### src/rtl/imm_ext_pkg.sv
// Shared definitions for the immediate-extension pipeline: mode and buffer-state
// encodings plus the width-generic extension function.
package imm_ext_pkg;

  // Widest extended immediate the extension function supports.
  localparam int unsigned MaxW = 64;

  typedef enum logic [1:0] {
    ModeSign   = 2'b00,
    ModeZero   = 2'b01,
    ModeUpper  = 2'b10,
    ModeBranch = 2'b11
  } imm_mode_e;

  typedef enum logic [1:0] {
    BufEmpty = 2'b00,
    BufOne   = 2'b01,
    BufFull  = 2'b10
  } buf_state_e;

  // in_w/out_w are elaboration constants at every call site, so this reduces to wiring.
  // The caller truncates the result to out_w bits.
  function automatic logic [MaxW-1:0] imm_extend(input logic [MaxW-1:0] imm,
                                                 input imm_mode_e       mode,
                                                 input int unsigned     in_w,
                                                 input int unsigned     out_w);
    logic [MaxW-1:0] mask;
    logic [MaxW-1:0] zext;
    logic [MaxW-1:0] sext;
    logic [MaxW-1:0] res;
    logic            sign;
    mask = (MaxW'(1) << in_w) - MaxW'(1);
    zext = imm & mask;
    sign = |(zext & (MaxW'(1) << (in_w - 1)));
    sext = sign ? (zext | ~mask) : zext;
    res  = zext;
    case (mode)
      ModeSign:   res = sext;
      ModeZero:   res = zext;
      ModeUpper:  res = zext << (out_w - in_w);
      ModeBranch: res = sext << 2;
    endcase
    return res;
  endfunction

endpackage

### src/rtl/imm_buf2.sv
// Two-entry in-order buffer with valid/ready on both sides. Entry 0 always holds the
// oldest item and drives the outputs directly from flops.
module imm_buf2
  import imm_ext_pkg::*;
#(
  parameter int unsigned DATA_W = 32,
  parameter int unsigned TAG_W  = 5
) (
  input  logic              clk,
  input  logic              rst_n,
  input  logic              in_valid,
  output logic              in_ready,
  input  logic [DATA_W-1:0] in_data,
  input  logic [TAG_W-1:0]  in_tag,
  output logic              out_valid,
  input  logic              out_ready,
  output logic [DATA_W-1:0] out_data,
  output logic [TAG_W-1:0]  out_tag
);

  buf_state_e        state_q;
  logic [DATA_W-1:0] data0_q, data1_q;
  logic [TAG_W-1:0]  tag0_q, tag1_q;
  logic              push, pop;

  // Handshakes are masked during reset so nothing is seen to transfer in a reset cycle.
  assign in_ready  = rst_n & (state_q != BufFull);
  assign out_valid = rst_n & (state_q != BufEmpty);
  assign push      = in_valid & in_ready;
  assign pop       = out_valid & out_ready;

  assign out_data = data0_q;
  assign out_tag  = tag0_q;

  always_ff @(posedge clk) begin
    if (!rst_n) begin
      state_q <= BufEmpty;
      data0_q <= '0;
      data1_q <= '0;
      tag0_q  <= '0;
      tag1_q  <= '0;
    end else begin
      unique case (state_q)
        BufEmpty: begin
          if (push) begin
            data0_q <= in_data;
            tag0_q  <= in_tag;
            state_q <= BufOne;
          end
        end
        BufOne: begin
          if (push && pop) begin
            data0_q <= in_data;
            tag0_q  <= in_tag;
          end else if (push) begin
            data1_q <= in_data;
            tag1_q  <= in_tag;
            state_q <= BufFull;
          end else if (pop) begin
            state_q <= BufEmpty;
          end
        end
        BufFull: begin
          // in_ready is low here, so only a pop can occur.
          if (pop) begin
            data0_q <= data1_q;
            tag0_q  <= tag1_q;
            state_q <= BufOne;
          end
        end
        default: state_q <= BufEmpty;
      endcase
    end
  end

endmodule

### src/rtl/imm_ext_pipe.sv
// Immediate extension stage: extends the raw field at acceptance and queues the
// extended value with its tag in a two-entry buffer. Requires OUT_W >= IN_W+2, OUT_W <= 64.
module imm_ext_pipe
  import imm_ext_pkg::*;
#(
  parameter int unsigned IN_W  = 16,
  parameter int unsigned OUT_W = 32,
  parameter int unsigned TAG_W = 5
) (
  input  logic             clk,
  input  logic             rst_n,
  input  logic             in_valid,
  output logic             in_ready,
  input  logic [IN_W-1:0]  in_imm,
  input  logic [1:0]       in_mode,
  input  logic [TAG_W-1:0] in_tag,
  output logic             out_valid,
  input  logic             out_ready,
  output logic [OUT_W-1:0] out_imm,
  output logic [TAG_W-1:0] out_tag
);

  logic [OUT_W-1:0] ext_imm;

  // Only the extended value is stored; the raw field is discarded at acceptance.
  assign ext_imm = OUT_W'(imm_extend(MaxW'(in_imm), imm_mode_e'(in_mode), IN_W, OUT_W));

  imm_buf2 #(
    .DATA_W(OUT_W),
    .TAG_W (TAG_W)
  ) u_buf (
    .clk      (clk),
    .rst_n    (rst_n),
    .in_valid (in_valid),
    .in_ready (in_ready),
    .in_data  (ext_imm),
    .in_tag   (in_tag),
    .out_valid(out_valid),
    .out_ready(out_ready),
    .out_data (out_imm),
    .out_tag  (out_tag)
  );

endmodule

### config.mk
export PLATFORM = ihp-sg13g2
export DESIGN_NAME = imm_ext_pipe
export DESIGN_NICKNAME = d
export VERILOG_FILES = /design/src/rtl/imm_ext_pkg.sv /design/src/rtl/imm_buf2.sv /design/src/rtl/imm_ext_pipe.sv
export SDC_FILE = /design/constraint.sdc
export NUM_CORES = 1
export LEC_CHECK = 0
export ABC_AREA = 1
export BUFFER_PORTS_ARGS = -buffer_cell sg13g2_buf_2
export CORE_ASPECT_RATIO = 2
export CORE_MARGIN = 24
export CORE_UTILIZATION = 50
export CTS_CLUSTER_SIZE = 6
export DETAILED_ROUTE_END_ITERATION = 16
export GPL_TIMING_DRIVEN = 0
export PLACE_DENSITY = 0.72
export SYNTH_ARGS = -nofsm -noshare
export SYNTH_HDL_FRONTEND = slang
export SYNTH_HIERARCHICAL = 1
export SYNTH_SLANG_ARGS = --single-unit
### constraint.sdc
create_clock -name clk -period 1.7 [get_ports clk]
set_input_delay 0.255 -clock clk [delete_from_list [all_inputs] [get_ports clk]]
set_output_delay 0.255 -clock clk [all_outputs]
set_load 0.01 [all_outputs]
### ihp-sg13g2_excerpts/config.mk
# Some lines of ihp-sg13g2/config.mk
# The design's config.mk overrides what is set with ?=.
export DONT_USE_CELLS += \
sg13g2_lgcp_1 \
sg13g2_sighold \
sg13g2_slgcp_1 \
sg13g2_dfrbp_2
export IO_PLACER_V ?= Metal2
export IO_PLACER_H ?= Metal3
export CORE_MARGIN ?= 17.5
export PLACE_DENSITY ?= 0.65
export MIN_ROUTING_LAYER    ?= Metal2
export MAX_ROUTING_LAYER    ?= Metal5
### ihp-sg13g2_excerpts/tech.lef
# Some lines of ihp-sg13g2/lef/sg13g2_tech.lef
LAYER Metal1
  TYPE ROUTING ;
  DIRECTION HORIZONTAL ;
  PITCH 0.42 ;
  WIDTH 0.16 ;
END Metal1
LAYER Metal2
  TYPE ROUTING ;
  DIRECTION VERTICAL ;
  PITCH 0.48 ;
  WIDTH 0.20 ;
END Metal2
LAYER Metal3
  TYPE ROUTING ;
  DIRECTION HORIZONTAL ;
  PITCH 0.42 ;
  WIDTH 0.20 ;
END Metal3
LAYER Metal4
  TYPE ROUTING ;
  DIRECTION VERTICAL ;
  PITCH 0.48 ;
  WIDTH 0.20 ;
END Metal4
LAYER Metal5
  TYPE ROUTING ;
  DIRECTION HORIZONTAL ;
  PITCH 0.42 ;
  WIDTH 0.20 ;
END Metal5
# Some lines of ihp-sg13g2/lef/sg13g2_stdcell.lef
SITE CoreSite
  CLASS CORE ;
  SIZE 0.48 BY 3.78 ;
END CoreSite
### ihp-sg13g2_excerpts/setRC.tcl
# Some lines of ihp-sg13g2/setRC.tcl
# Resistance in kohm and capacitance in pF, per um of wire. Final timing uses extracted values instead.
set_layer_rc -layer Metal2 -resistance 2.53519E-03 -capacitance 1.69121E-04
set_layer_rc -layer Metal3 -resistance 1.54329E-03 -capacitance 1.82832E-04
set_layer_rc -layer Metal4 -resistance 6.31424E-04 -capacitance 1.66454E-04
set_layer_rc -layer Metal5 -resistance 6.84051E-04 -capacitance 8.57431E-05
set_wire_rc -signal -resistance 2.07259E-03 -capacitance 1.73072E-04
set_wire_rc -clock -resistance 2.48603E-03 -capacitance 1.44812E-04
### ihp-sg13g2_excerpts/cells.lib
/* Excerpt of the cell library that the flow read, with its values unchanged. It holds, for a
   selection of cell families, the type with the most instances after synthesis of the first run. It
   also covers part of the worst setup path after layout of the first run. Some of that path's arcs
   have their delay table, with only the index points near the path's slews and loads. Further
   tables are examples, with their first few index points only. Other cells, attributes and tables
   are omitted. */
/* ihp-sg13g2/lib/sg13g2_stdcell_typ_1p20V_25C.lib */
library (sg13g2_stdcell_typ_1p20V_25C) {
  delay_model : table_lookup;
  capacitive_load_unit (1,pf);
  leakage_power_unit : "1pW";
  time_unit : "1ns";
  voltage_unit : "1V";
  input_threshold_pct_fall : 50;
  input_threshold_pct_rise : 50;
  nom_temperature : 25;
  nom_voltage : 1.2;
  output_threshold_pct_fall : 50;
  output_threshold_pct_rise : 50;
  slew_lower_threshold_pct_fall : 20;
  slew_lower_threshold_pct_rise : 20;
  slew_upper_threshold_pct_fall : 80;
  slew_upper_threshold_pct_rise : 80;
  operating_conditions (sg13g2_stdcell_typ_1p20V_25C) {
    process : 1;
    temperature : 25;
    voltage : 1.2;
  }
  lu_table_template (TIMING_DELAY_7x7ds1) {
    variable_1 : input_net_transition;
    variable_2 : total_output_net_capacitance;
  }
  power_lut_template (passive_POWER_7x1ds1) {
    variable_1 : input_transition_time;
  }
  cell (sg13g2_a21oi_1) {
    area : 9.072;
    cell_leakage_power : 114.477;
    pin (Y) {
      direction : "output";
      function : "!((A1*A2)+B1)";
    }
    pin (A1) {
      direction : "input";
      capacitance : 0.00301392;
    }
    pin (A2) {
      direction : "input";
      capacitance : 0.00304949;
    }
    pin (B1) {
      direction : "input";
      capacitance : 0.00287829;
    }
  }
  cell (sg13g2_buf_1) {
    area : 7.2576;
    pin (X) {
      direction : "output";
      function : "A";
      timing () {
        related_pin : "A";
        timing_sense : positive_unate;
        timing_type : combinational;
        cell_rise (TIMING_DELAY_7x7ds1) {
          index_1 ("0.0186, 0.0966");
          index_2 ("0.001, 0.0234");
          values ( \
            "0.0497009, 0.115315", \
            "0.0829743, 0.149228" \
          );
        }
      }
    }
    pin (A) {
      direction : "input";
      capacitance : 0.00226339;
    }
  }
  cell (sg13g2_buf_2) {
    area : 9.072;
    pin (X) {
      direction : "output";
      function : "A";
      timing () {
        related_pin : "A";
        timing_sense : positive_unate;
        timing_type : combinational;
        cell_rise (TIMING_DELAY_7x7ds1) {
          index_1 ("0.0186, 0.0966");
          index_2 ("0.001, 0.0468");
          values ( \
            "0.0560683, 0.126202", \
            "0.0935084, 0.164723" \
          );
        }
        cell_fall (TIMING_DELAY_7x7ds1) {
          index_1 ("0.0186, 0.0966, 0.174");
          index_2 ("0.001, 0.0468");
          values ( \
            "0.0610477, 0.122568", \
            "0.0973287, 0.160149", \
            "0.121182, 0.185907" \
          );
        }
      }
    }
    pin (A) {
      direction : "input";
      capacitance : 0.00261926;
    }
  }
  cell (sg13g2_dfrbpq_1) {
    area : 48.9888;
    cell_leakage_power : 510.516;
    pin (Q) {
      direction : "output";
      function : "IQ";
      timing () {
        related_pin : "CLK";
        timing_sense : non_unate;
        timing_type : rising_edge;
        cell_rise (TIMING_DELAY_7x7ds1) {
          index_1 ("0.0186, 0.0966, 0.174");
          index_2 ("0.001, 0.0234");
          values ( \
            "0.156312, 0.221556", \
            "0.193883, 0.259702", \
            "0.219552, 0.28525" \
          );
        }
      }
    }
    pin (CLK) {
      direction : "input";
      capacitance : 0.00276968;
      internal_power () {
        rise_power (passive_POWER_7x1ds1) {
          index_1 ("0.0186, 0.0966, 0.174");
          values ( \
            "0.0110468, 0.0106605, 0.0106869" \
          );
        }
      }
    }
    pin (D) {
      direction : "input";
      capacitance : 0.00141962;
    }
    pin (RESET_B) {
      direction : "input";
      capacitance : 0.00508666;
    }
    ff (IQ,IQN) {
      clear : "RESET_B'";
      clocked_on : "CLK";
      next_state : "D";
    }
  }
  cell (sg13g2_inv_1) {
    area : 5.4432;
    cell_leakage_power : 63.0032;
    pin (Y) {
      direction : "output";
      function : "!(A)";
    }
    pin (A) {
      direction : "input";
      capacitance : 0.00286745;
    }
  }
  cell (sg13g2_inv_2) {
    area : 7.2576;
    pin (Y) {
      direction : "output";
      function : "!(A)";
      timing () {
        related_pin : "A";
        timing_sense : negative_unate;
        timing_type : combinational;
        cell_fall (TIMING_DELAY_7x7ds1) {
          index_1 ("0.0186, 0.0966, 0.174, 0.3294");
          index_2 ("0.001, 0.0468");
          values ( \
            "0.0173028, 0.0716669", \
            "0.0342181, 0.117249", \
            "0.0429622, 0.15119", \
            "0.0539328, 0.201876" \
          );
        }
      }
    }
    pin (A) {
      direction : "input";
      capacitance : 0.00567488;
    }
  }
  cell (sg13g2_nand2_1) {
    area : 7.2576;
    cell_leakage_power : 81.2456;
    pin (Y) {
      direction : "output";
      function : "!(A*B)";
    }
    pin (A) {
      direction : "input";
      capacitance : 0.00288593;
    }
    pin (B) {
      direction : "input";
      capacitance : 0.00297812;
    }
  }
  cell (sg13g2_nor2_1) {
    area : 7.2576;
    pin (Y) {
      direction : "output";
      function : "!(A+B)";
      timing () {
        related_pin : "B";
        timing_sense : negative_unate;
        timing_type : combinational;
        cell_fall (TIMING_DELAY_7x7ds1) {
          index_1 ("0.0966, 0.174");
          index_2 ("0.001, 0.0234");
          values ( \
            "0.0431965, 0.119781", \
            "0.0545436, 0.154157" \
          );
        }
      }
    }
    pin (A) {
      direction : "input";
      capacitance : 0.00304068;
    }
    pin (B) {
      direction : "input";
      capacitance : 0.00291906;
    }
  }
  cell (sg13g2_nor2_2) {
    area : 10.8864;
    pin (Y) {
      direction : "output";
      function : "!(A+B)";
      timing () {
        related_pin : "B";
        timing_sense : negative_unate;
        timing_type : combinational;
        cell_rise (TIMING_DELAY_7x7ds1) {
          index_1 ("0.0186, 0.0966");
          index_2 ("0.001, 0.0234");
          values ( \
            "0.0310609, 0.0993172", \
            "0.0515849, 0.133242" \
          );
        }
      }
    }
    pin (A) {
      direction : "input";
      capacitance : 0.00580332;
    }
    pin (B) {
      direction : "input";
      capacitance : 0.00560432;
    }
  }
}
=== Use of the excerpt's cells after synthesis of the first run ===
{| class="wikitable"
|+ Instances and area
! cell !! number !! area of all instances (um^2)
|-
| nand2_1 || 149 || 1,081.4
|-
| inv_1 || 88 || 479.0
|-
| dfrbpq_1 || 76 || 3,723.1
|-
| a21oi_1 || 75 || 680.4
|-
| nor2_1 || 45 || 326.6
|-
| buf_2 || 11 || 99.8
|-
| buf_1 || 11 || 79.8
|-
| inv_2 || 4 || 29.0
|-
| nor2_2 || 2 || 21.8
|-
| other types (12) || 134 || 1,478.7
|-
| total || 595 || 7,999.7
|}

=== Cell delays on the worst setup path of the routed design of the first run ===
With extracted wires. A load is pins plus wire; the timer also models wire resistance, so a delay can differ from the table's value at that load.

* Path kind: register to output
* Clock arrival at the launching flip-flop: 0.2929 ns

{| class="wikitable"
|+ Arcs
! cell !! arc !! edges !! wire delay to the input (ns) !! input slew (ns) !! fanout !! output load (pF) !! arc delay (ns)
|-
| dfrbpq_1 || CLK->Q || rise->rise || 0.0000 || 0.0275 || 5 || 0.0221 || 0.2220
|-
| inv_2 || A->Y || rise->fall || 0.0003 || 0.0968 || 4 || 0.0179 || 0.0647
|-
| nor2_2 || B->Y || fall->rise || 0.0001 || 0.0461 || 3 || 0.0142 || 0.0810
|-
| buf_2 || A->X || rise->rise || 0.0002 || 0.0777 || 3 || 0.0114 || 0.1005
|-
| buf_2 || A->X || rise->rise || 0.0001 || 0.0361 || 8 || 0.0368 || 0.1189
|-
| buf_1 || A->X || rise->rise || 0.0006 || 0.0839 || 3 || 0.0157 || 0.1209
|-
| buf_2 || A->X || rise->rise || 0.0002 || 0.0728 || 8 || 0.0446 || 0.1493
|-
| nor2_1 || B->Y || rise->fall || 0.0005 || 0.0998 || 1 || 0.0044 || 0.0554
|-
| buf_2 || A->X || fall->fall || 0.0000 || 0.0356 || 1 || 0.0134 || 0.0856
|}

* Data arrival time: 1.2936 ns
* Required time: 1.4450 ns
* Slack: 0.1514 ns

==> impl_metrics.json, run 1 <==
{
  "cp_data_required_time_ns": 1.44,
  "min_from": "out_ready",
  "metal2Wirelength_mm": 8.76,
  "clockBufferDepth": 2,
  "antenna_found_initial": 0,
  "r2r-end": "u_buf/out_data[11]",
  "grt_start_max_net_pins": 17,
  "leakagePower_nw": 392,
  "nets": 815,
  "firstDrtPassIters": 4,
  "synth_cells": 595,
  "min_path_type": "in2reg",
  "placed_cells": 769,
  "whs_path_depth": 2,
  "initial_utilization_pct": 51.5,
  "mostFrequentLayoutCell": "nand2_1",
  "top_layer_used": "Metal5",
  "layout_setup_ws_ns": 0.151,
  "r2r_cells": 12,
  "crit_type": "reg2out",
  "pwr-share-comb_pct": 10.2,
  "worstReg2RegStart": "u_buf/state_q[0]",
  "power_frac_seq_pct": 50.6,
  "crit_path_end_kind": "output port",
  "slew_headroom_pct": 90.1,
  "setup_tns_ns": 0,
  "skew_ns": 0.00360,
  "clkTransAtPathRegs_ns": 0.03,
  "drv_cap": 0,
  "p_clk_share_pct": 39.2,
  "vias": 4114,
  "syn_avg_cell_area_um2": 13.4,
  "taps": 0,
  "synthDistinctLibCells": 21,
  "holdPathEnd": "u_buf/state_q[1]",
  "setup_viol": 0,
  "gr-usage-all-layers_pct": 7.46,
  "grt_pass1_vias": 4100,
  "cts_tree": "built",
  "maxSlewViolCount": 0,
  "wl_metal4_mm": 1.02,
  "post-place-ws_ns": 0.0358,
  "rsz0062_at_grt": "false",
  "die_area_um2": 31200,
  "intPower_w": 0.00419,
  "grt_pass1_wl_mm": 25.7,
  "core_um2": 15500,
  "critPathMaxFanout": 8,
  "cts_root_buf": "buf_8",
  "diodes": 0,
  "h-tree-depth": 4,
  "insertion_delay_ns": 0.29,
  "powerDensity_nw_per_um2": 502,
  "max_freq_mhz": 646,
  "antenna_left": 0,
  "syn-cell-area_um2": 8000,
  "post_drt_via_cell_ratio": 5.21,
  "grt_overflow": 0,
  "switching_power_w": 0.000912,
  "final_hold_viol_count": 0,
  "hpwl_mm": 13.5,
  "numCtsBuffers": 17,
  "row_count": 46,
  "routedWlPerCell_um": 20.7,
  "ys_ff_latch": 76,
  "wl_mm": 16.4,
  "r2r_setup_slack_ns": 0.17,
  "metal3_length_mm": 6.60,
  "switching_share_pct": 17.9,
  "final_util_pct": 65.4,
  "synth_top_area_share_pct": 46.5,
  "finalCriticalPeriod_ns": 1.55,
  "ys_warn_count": 4,
  "fin_cells": 790,
  "synthTopCellsByArea": "dfrbpq_1 47%, nand2_1 14%, a21oi_1 8.5%",
  "n_fill_cell": 851,
  "hold_buffers": 0,
  "worst_ep_arrival_time_ns": 1.29,
  "drt_iter0_drc": 199,
  "hold-worst-slack_ns": 0.139,
  "mostFrequentLayoutCells": "149 x nand2_1, 92 x inv_1, 77 x buf_2",
  "drive_above_1_share_pct": 16.5,
  "area_growth_syn_to_layout_pct": 26.9,
  "portBuffers": 62,
  "tightest_slew_ns": 0.249,
  "boundaryPins": 66,
  "violations": "fanout limit",
  "drv_fanout": 1,
  "place_congestion": 0.542,
  "ys_seq_area_share_pct": 46.5,
  "status": "finished, violations left",
  "synth_area_leader_cell": "dfrbpq_1",
  "ir_drop_uv": 5820,
  "cts_sinks": 76,
  "die_w_um": 137,
  "start_kind": "flop",
  "period_share_pct": 91.1,
  "fp.dieH_um": 227,
  "cts_setup_buffers": 0,
  "drc": 0
}
-- synthesized netlist by cell type, drive strengths merged --
| master | count |
|---|---|
| a221oi | 1 |
| nor2 | 47 |
| o21ai | 51 |
| and2 | 1 |
| tiehi | 1 |
| a21oi | 75 |
| dfrbpq | 76 |
| nor2b | 37 |
| nand4 | 4 |
| nand3 | 9 |
| inv | 93 |
| nand2 | 161 |
| buf | 38 |
| nor3 | 1 |
-- worst max path at each step --
stage | end | depth (start not counted) | start
2_1_floorplan | u_buf/out_data[29] | 11 | in_mode[0]
3_3_place_gp | u_buf/out_data[29] | 11 | in_mode[1]
3_5_place_dp | u_buf/out_data[11] | 12 | u_buf/state_q[0]
4_1_cts | u_buf/out_data[11] | 12 | u_buf/state_q[0]
5_1_grt | u_buf/out_data[20] | 12 | u_buf/state_q[0]
6_report | in_ready | 8 | u_buf/state_q[1]
-- power groups by stage --
stage	Combinational (W)	Clock (W)	Sequential (W)
detailed placement	0.000521	0	0.00260
global route	0.000586	0.00210	0.00259
global placement	0.000492	0	0.00260
floorplan	0.000325	0	0.00261
finish	0.000520	0.00200	0.00258
CTS	0.000524	0.00204	0.00258
-- worst max-delay path, stage by stage (launching register included) --
cell and delay, ns:
dfrbpq_1 0.22, inv_2 0.06, nor2_2 0.08, buf_2 0.10
buf_2 0.12, buf_1 0.12, buf_2 0.15, nor2_1 0.06
buf_2 0.09
-- per-stage QoR --
| step | instance area (µm²) | power, W |
|---|---|---|
| CTS | 10100 | 0.00514 |
| global route | 10200 | 0.00528 |
| floorplan | 8540 | 0.00294 |
| global placement | 9110 | 0.00309 |
| detailed placement | 9380 | 0.00313 |
| finish | 10200 | 0.00510 |
-- layer usage --
metal	vias up	GRT usage [%]
Metal5	-	0
Metal1	2214	-
Metal2	1788	20.3
Metal3	110	10.4
Metal4	2	0.415
-- cell families after synthesis --
| logic type | after synthesis | synth area share, % |
|---|---|---|
| and+or+nand+nor | 260 | 25.6 |
| buffers and inverters | 131 | 13.3 |
| AOI/OAI and AO/OA | 127 | 14.5 |
| DFF | 76 | 46.5 |
| other | 1 | 0.0907 |
-- flip-flops by register name, indices dropped and copies added (netlist names) --
name / flops
u_buf/state_q: 2
u_buf/out_data: 32
u_buf/out_tag: 5
u_buf/tag1_q: 5
u_buf/data1_q: 32
-- what timing repair did --
action                     in CTS  in global routing
setup endpoints to repair       1                 25
cloned                          0                  0
resized for setup               1                  3
pin swaps                       0                  0
-- layout make-up --
type                            instances  area [µm²]  share of cell area, %
Inverter                               93         526                   5.18
Clock inverter                          4        21.8                  0.214
Sequential cell                        76        3720                   36.7
Multi-Input combinational cell        387        3200                   31.6
Timing Repair Buffer                   99         838                   8.26
Buffer                                 38         539                   5.31
Tie cell                               76         552                   5.43
Clock buffer                           17         749                   7.38
Note: power is estimated with default switching activity, not from simulation.
==> inputs of run 2 (changes only) <==
--- a/config.mk
+++ b/config.mk
@@ -5,7 +5,7 @@
 export SDC_FILE = /design/constraint.sdc
 export NUM_CORES = 1
 export LEC_CHECK = 0
-export ABC_AREA = 1
+export ABC_AREA = 0
 export BUFFER_PORTS_ARGS = -buffer_cell sg13g2_buf_2
 export CORE_ASPECT_RATIO = 2
 export CORE_MARGIN = 24
==> impl_metrics.json, run 2 <==
{
  "status": "finished, violations left",
  "violations": "fanout limit",
  "wl_mm": 16.7,
  "numCtsBuffers": 17,
  "grt_start_max_net_pins": 17,
  "firstDrtPassIters": 4,
  "drt_iter0_drc": 177,
  "core_um2": 15500,
  "synthTopCellsByArea": "dfrbpq_1 46%, mux2_1 19%, and2_1 4.6%",
  "start_kind": "flop",
  "cts_root_buf": "buf_8",
  "crit_type": "reg2out",
  "tightest_slew_ns": 0.257,
  "layout_setup_ws_ns": 0.147,
  "crit_family": "buffers and inverters",
  "clockBufferDepth": 2,
  "synth_commonest_cells": "86 x mux2_1, 76 x dfrbpq_1, 41 x and2_1",
  "boundaryPins": 66,
  "syn-cell-area_um2": 8030,
  "ys_seq_area_share_pct": 46.3,
  "worst_ep_arrival_time_ns": 1.30,
  "ys_ff_latch": 76,
  "ir_drop_uv": 2790,
  "powerDensity_nw_per_um2": 494,
  "rsz0062_at_grt": "false",
  "max_freq_mhz": 644,
  "leakagePower_nw": 403,
  "grt_pass1_vias": 3573,
  "maxSlewViolCount": 0,
  "gr-usage-all-layers_pct": 7.48,
  "post_drt_via_cell_ratio": 5.52,
  "skew_ns": 0.00723,
  "drv_fanout": 1,
  "placed_cells": 596,
  "drv_cap": 0,
  "period_share_pct": 91.4,
  "setup_viol": 0,
  "die_area_um2": 31300,
  "drive_above_1_share_pct": 18.5,
  "slew_headroom_pct": 89.8,
  "place_congestion": 0.529,
  "n_fill_cell": 796,
  "crit_path_end_kind": "output port",
  "ys.flop_type": "dfrbpq_1",
  "portBuffers": 62,
  "metal2Wirelength_mm": 9.23,
  "cts_tree": "built",
  "hpwl_mm": 13.7,
  "yosysMostFrequentCell": "mux2_1",
  "syn_avg_cell_area_um2": 19.0,
  "synth_top_area_share_pct": 46.3,
  "insertion_delay_ns": 0.30,
  "wl_metal4_mm": 1.08,
  "antenna_found_initial": 0,
  "synth_area_leader_cell": "dfrbpq_1",
  "mostFrequentLayoutCells": "86 x mux2_1, 76 x dfrbpq_1, 76 x tiehi",
  "crit_buf_inv": 5,
  "clkTransAtPathRegs_ns": 0.03,
  "multi_input_area_um2": 3620,
  "critPathMaxStageDelay_ns": 0.21,
  "setup_tns_ns": 0,
  "metal3_length_mm": 6.38,
  "min_path_type": "in2reg",
  "ys_warn_count": 4,
  "antenna_left": 0,
  "cts_sinks": 76,
  "taps": 0,
  "fin_cells": 617,
  "hold-worst-slack_ns": 0.144,
  "post-place-ws_ns": -0.00451,
  "mostFrequentLayoutCell": "mux2_1",
  "synthDistinctLibCells": 23,
  "die_w_um": 138,
  "h-tree-depth": 4,
  "critPathMaxFanout": 8,
  "nets": 642,
  "initial_utilization_pct": 51.8,
  "top_layer_used": "Metal4",
  "p_total_w": 0.00504,
  "row_count": 46,
  "fp.dieH_um": 227,
  "cp_data_required_time_ns": 1.44,
  "finalCriticalPeriod_ns": 1.55,
  "synth_cells": 423,
  "vias": 3403,
  "cp_cell_sequence": "nand2b_1, buf_2, buf_4, buf_8, buf_4, and2_1, buf_2",
  "drc": 0,
  "seqCellArea_um2": 3720,
  "grt_pass1_wl_mm": 25.0,
  "routedWlPerCell_um": 27.0,
  "diodes": 0,
  "area_growth_syn_to_layout_pct": 26.9,
  "cpMaxStageDelayCell": "dfrbpq_1",
  "grt_overflow": 0,
  "final_hold_viol_count": 0
}
==> run 2: routing by layer <==
layer,vias up,GRT usage (%)
Metal5,-,0
Metal4,0,0.326
Metal3,71,10.2
Metal2,1507,20.7
Metal1,1825,-
==> run 2: kinds of logic (layout without fill, tap and decap cells) <==
logic type / Yosys count / in the layout / share of synthesized area, %
mux: 90 / 90 / 20.4
buf+inv: 43 / 162 / 8.51
other cells: 1 / 76 / 0.0903
flops: 76 / 76 / 46.3
compound gates: 71 / 71 / 9.35
simple gates: 142 / 142 / 15.3
==> run 2: metrics by stage <==
| step | util [%] | instance area (µm²) |
|---|---|---|
| floorplan | - | 8580 |
| global placement | 58.9 | 9140 |
| detailed placement | 60.6 | 9400 |
| CTS | 65.6 | 10200 |
| global route | 65.6 | 10200 |
| finish | 65.6 | 10200 |
==> run 2: cell type report <==
class / count / area share (%)
buffer: 40 / 6.55
clock buffer: 17 / 7.35
clock inverter: 4 / 0.214
inverter: 3 / 0.160
multi-input combinational: 303 / 35.5
sequential: 76 / 36.5
tie: 76 / 5.41
timing repair buffer: 98 / 8.26
==> run 2: what timing repair did <==
item / 4_1_cts / 5_1_grt
endpoints found under the setup margin: 1 / 38
gates resized for setup: 2 / 4
setup buffers: 0 / 0
hold buffers: 0 / 0
hold endpoints to repair: 0 / 0
pin swaps: 0 / 0
==> run 2: where the power goes <==
part | switching [W] | internal, W | total [W]
Sequential | 0.0000226 | 0.00251 | 0.00254
Clock | 0.000591 | 0.00141 | 0.00200
Combinational | 0.000252 | 0.000241 | 0.000493
Total | 0.000866 | 0.00417 | 0.00504
==> run 2: final timing paths <==
path,start,to,slack (ns),depth (start not counted)
worst max-delay path,u_buf/state_q[0],in_ready,0.15,7
worst min register to register,u_buf/out_data[27],u_buf/out_data[27],0.28,2
worst min-delay path,rst_n,u_buf/state_q[1],0.14,3
worst max register to register,u_buf/state_q[1],u_buf/out_data[8],0.17,8
==> run 2: worst register-to-register path: cells and delay by family, from the launching register on <==
family | cells | stage delay [ns]
muxes | 1 | 0.20
buffers and inverters | 4 | 0.64
AOI/OAI and AO/OA | 2 | 0.18
and+or+nand+nor | 1 | 0.14
DFF | 1 | 0.24
==> inputs of run 3 (changes only) <==
--- a/config.mk
+++ b/config.mk
@@ -13,8 +13,7 @@
 export CTS_CLUSTER_SIZE = 6
 export DETAILED_ROUTE_END_ITERATION = 16
 export GPL_TIMING_DRIVEN = 0
-export PLACE_DENSITY = 0.72
+export PLACE_DENSITY = 0.76
 export SYNTH_ARGS = -nofsm -noshare
 export SYNTH_HDL_FRONTEND = slang
-export SYNTH_HIERARCHICAL = 1
 export SYNTH_SLANG_ARGS = --single-unit
==> impl_metrics.json, run 3 <==
{
  "synthDistinctLibCells": 27,
  "die_w_um": 136,
  "grt_pass1_vias": 4053,
  "synth_area_leader_cell": "dfrbpq_1",
  "core_um2": 15300,
  "synth_xor_area_share_pct": 0.186,
  "cp_cell_sequence": "buf_16, buf_2, nor2b_1, buf_4, buf_2, buf_4, nor2_1, buf_2",
  "clockBufferDepth": 2,
  "tightest_slew_ns": 0.251,
  "fp.dieH_um": 225,
  "syn-cell-area_um2": 7800,
  "skew_ns": 0.00489,
  "cts_root_buf": "buf_8",
  "area_growth_syn_to_layout_pct": 28.8,
  "synth_commonest_cells": "76 x dfrbpq_1, 76 x o21ai_1, 71 x nand3_1",
  "ys_ff_latch": 76,
  "critPathMaxFanout": 8,
  "period_share_pct": 94.6,
  "numCtsBuffers": 17,
  "synth_compound_gate_area_share_pct": 16.0,
  "violations": "fanout limit",
  "cpMaxStageDelayCell": "dfrbpq_1",
  "h-tree-depth": 4,
  "place_congestion": 0.528,
  "wl_metal4_mm": 1.82,
  "synth_cells": 479,
  "critPathMaxStageDelay_ns": 0.21,
  "metal2Wirelength_mm": 10.3,
  "diodes": 0,
  "gr-usage-all-layers_pct": 8.55,
  "insertion_delay_ns": 0.29,
  "cp_data_required_time_ns": 1.44,
  "wl_mm": 18.8,
  "firstDrtPassIters": 4,
  "worstReg2RegStart": "u_buf.state_q[0]",
  "grt_pass1_wl_mm": 28.2,
  "crit_family": "buffers and inverters",
  "drt_iter0_drc": 354,
  "start_kind": "flop",
  "cts_sinks": 76,
  "min_path_type": "in2reg",
  "nets": 710,
  "hpwl_mm": 15.5,
  "ys_seq_area_share_pct": 47.7,
  "hold-worst-slack_ns": 0.117,
  "die_area_um2": 30600,
  "synth_top_area_share_pct": 47.7,
  "clkTransAtPathRegs_ns": 0.03,
  "min_from": "out_ready",
  "antenna_left": 0,
  "drv_cap": 0,
  "synthTopCellsByArea": "dfrbpq_1 48%, o21ai_1 8.8%, nand3_1 8.3%",
  "boundaryPins": 66,
  "maxSlewViolCount": 0,
  "row_count": 46,
  "r2r_setup_slack_ns": 0.11,
  "crit_path_end_kind": "output port",
  "layout_setup_ws_ns": 0.0913,
  "crit_type": "reg2out",
  "portBuffers": 62,
  "crit_buf_inv": 6,
  "metal3_length_mm": 6.71,
  "synthSimpleGateAreaFrac_pct": 25.3,
  "taps": 0,
  "hold_buffers": 0,
  "mostFrequentLayoutCell": "buf_2",
  "synth_comb_area_leader": "simple AND/OR/NAND/NOR gates",
  "ys.flop_type": "dfrbpq_1",
  "status": "finished, violations left",
  "post-place-ws_ns": -0.0458,
  "leakagePower_nw": 390,
  "mostFrequentLayoutCells": "84 x buf_2, 76 x o21ai_1, 76 x dfrbpq_1, 76 x tiehi, 71 x nand3_1",
  "post_drt_via_cell_ratio": 6.20,
  "crit_start": "u_buf.state_q[1]",
  "max_freq_mhz": 622,
  "n_fill_cell": 795,
  "powerDensity_nw_per_um2": 499,
  "initial_utilization_pct": 51.1,
  "routedWlPerCell_um": 27.4,
  "finalCriticalPeriod_ns": 1.61,
  "ir_drop_uv": 7430,
  "drv_fanout": 1,
  "worst_ep_arrival_time_ns": 1.35,
  "antenna_found_initial": 0,
  "grt_start_max_net_pins": 17,
  "cts_tree": "built",
  "vias": 4250,
  "drc": 0,
  "grt_overflow": 0,
  "syn_avg_cell_area_um2": 16.3,
  "final_hold_viol_count": 0,
  "crit_path_frequent_cell": "buf_2",
  "setup_viol": 0,
  "ys_warn_count": 1,
  "synthMuxAreaShare_pct": 1.86,
  "drive_above_1_share_pct": 18.2,
  "slew_headroom_pct": 90.0
}
run 3: kinds of logic (layout without fill, tap and decap cells):
kind of cell / Yosys count / in the layout
simple gates: 216 / 216
compound gates: 122 / 122
flops: 76 / 76
buf+inv: 55 / 186
mux: 8 / 8
other cells: 1 / 76
xor+xnor: 1 / 1
run 3: per-stage QoR:
step	std cells	power [W]	cell area [µm²]	utilization (%)	setup TNS, ns
3_3_place_gp	616	0.00298	8910	58.3	0
4_1_cts	682	0.00503	10000	65.5	0
6_report	685	0.00501	10000	65.8	0
2_1_floorplan	554	0.00284	8340	-	0
3_5_place_dp	661	0.00302	9230	60.4	-0.204
5_1_grt	685	0.00516	10000	65.8	-0.00692
run 3: where the power goes:
| group | switching [W] | internal [W] |
|---|---|---|
| combinational | 0.000265 | 0.000193 |
| clock | 0.000588 | 0.00141 |
| sequential | 0.0000243 | 0.00253 |
run 3: final timing paths:
path / depth (start not counted) / end
worst min-delay path: 2 / u_buf.state_q[1]
worst max-delay path: 8 / in_ready
worst max register to register: 10 / u_buf.data1_q[27]
worst min register to register: 2 / u_buf.out_data[4]
run 3: repair_timing:
item / 4_1_cts / 5_1_grt
pin swaps: 0 / 1
resized for setup: 3 / 4
setup endpoints to repair: 20 / 13
setup buffers: 0 / 3
run 3: per-layer routing:
metal / global-route usage (%) / share of wire (%) / up-vias
Metal1: - / - / 2095
Metal2: 23.4 / 55 / 1925
Metal3: 10.8 / 36 / 230
Metal4: 1.26 / 9.7 / 0
Metal5: 0 / 0 / -
run 3: final cells by class:
cell class	instances	area, µm²	share of cell area [%]
buffer	52	679	6.76
clock buffer	17	749	7.46
clock inverter	4	21.8	0.217
inverter	3	16.3	0.163
multi-input combinational	347	3380	33.6
sequential	76	3720	37.1
tie	76	552	5.49
timing repair buffer	110	925	9.21
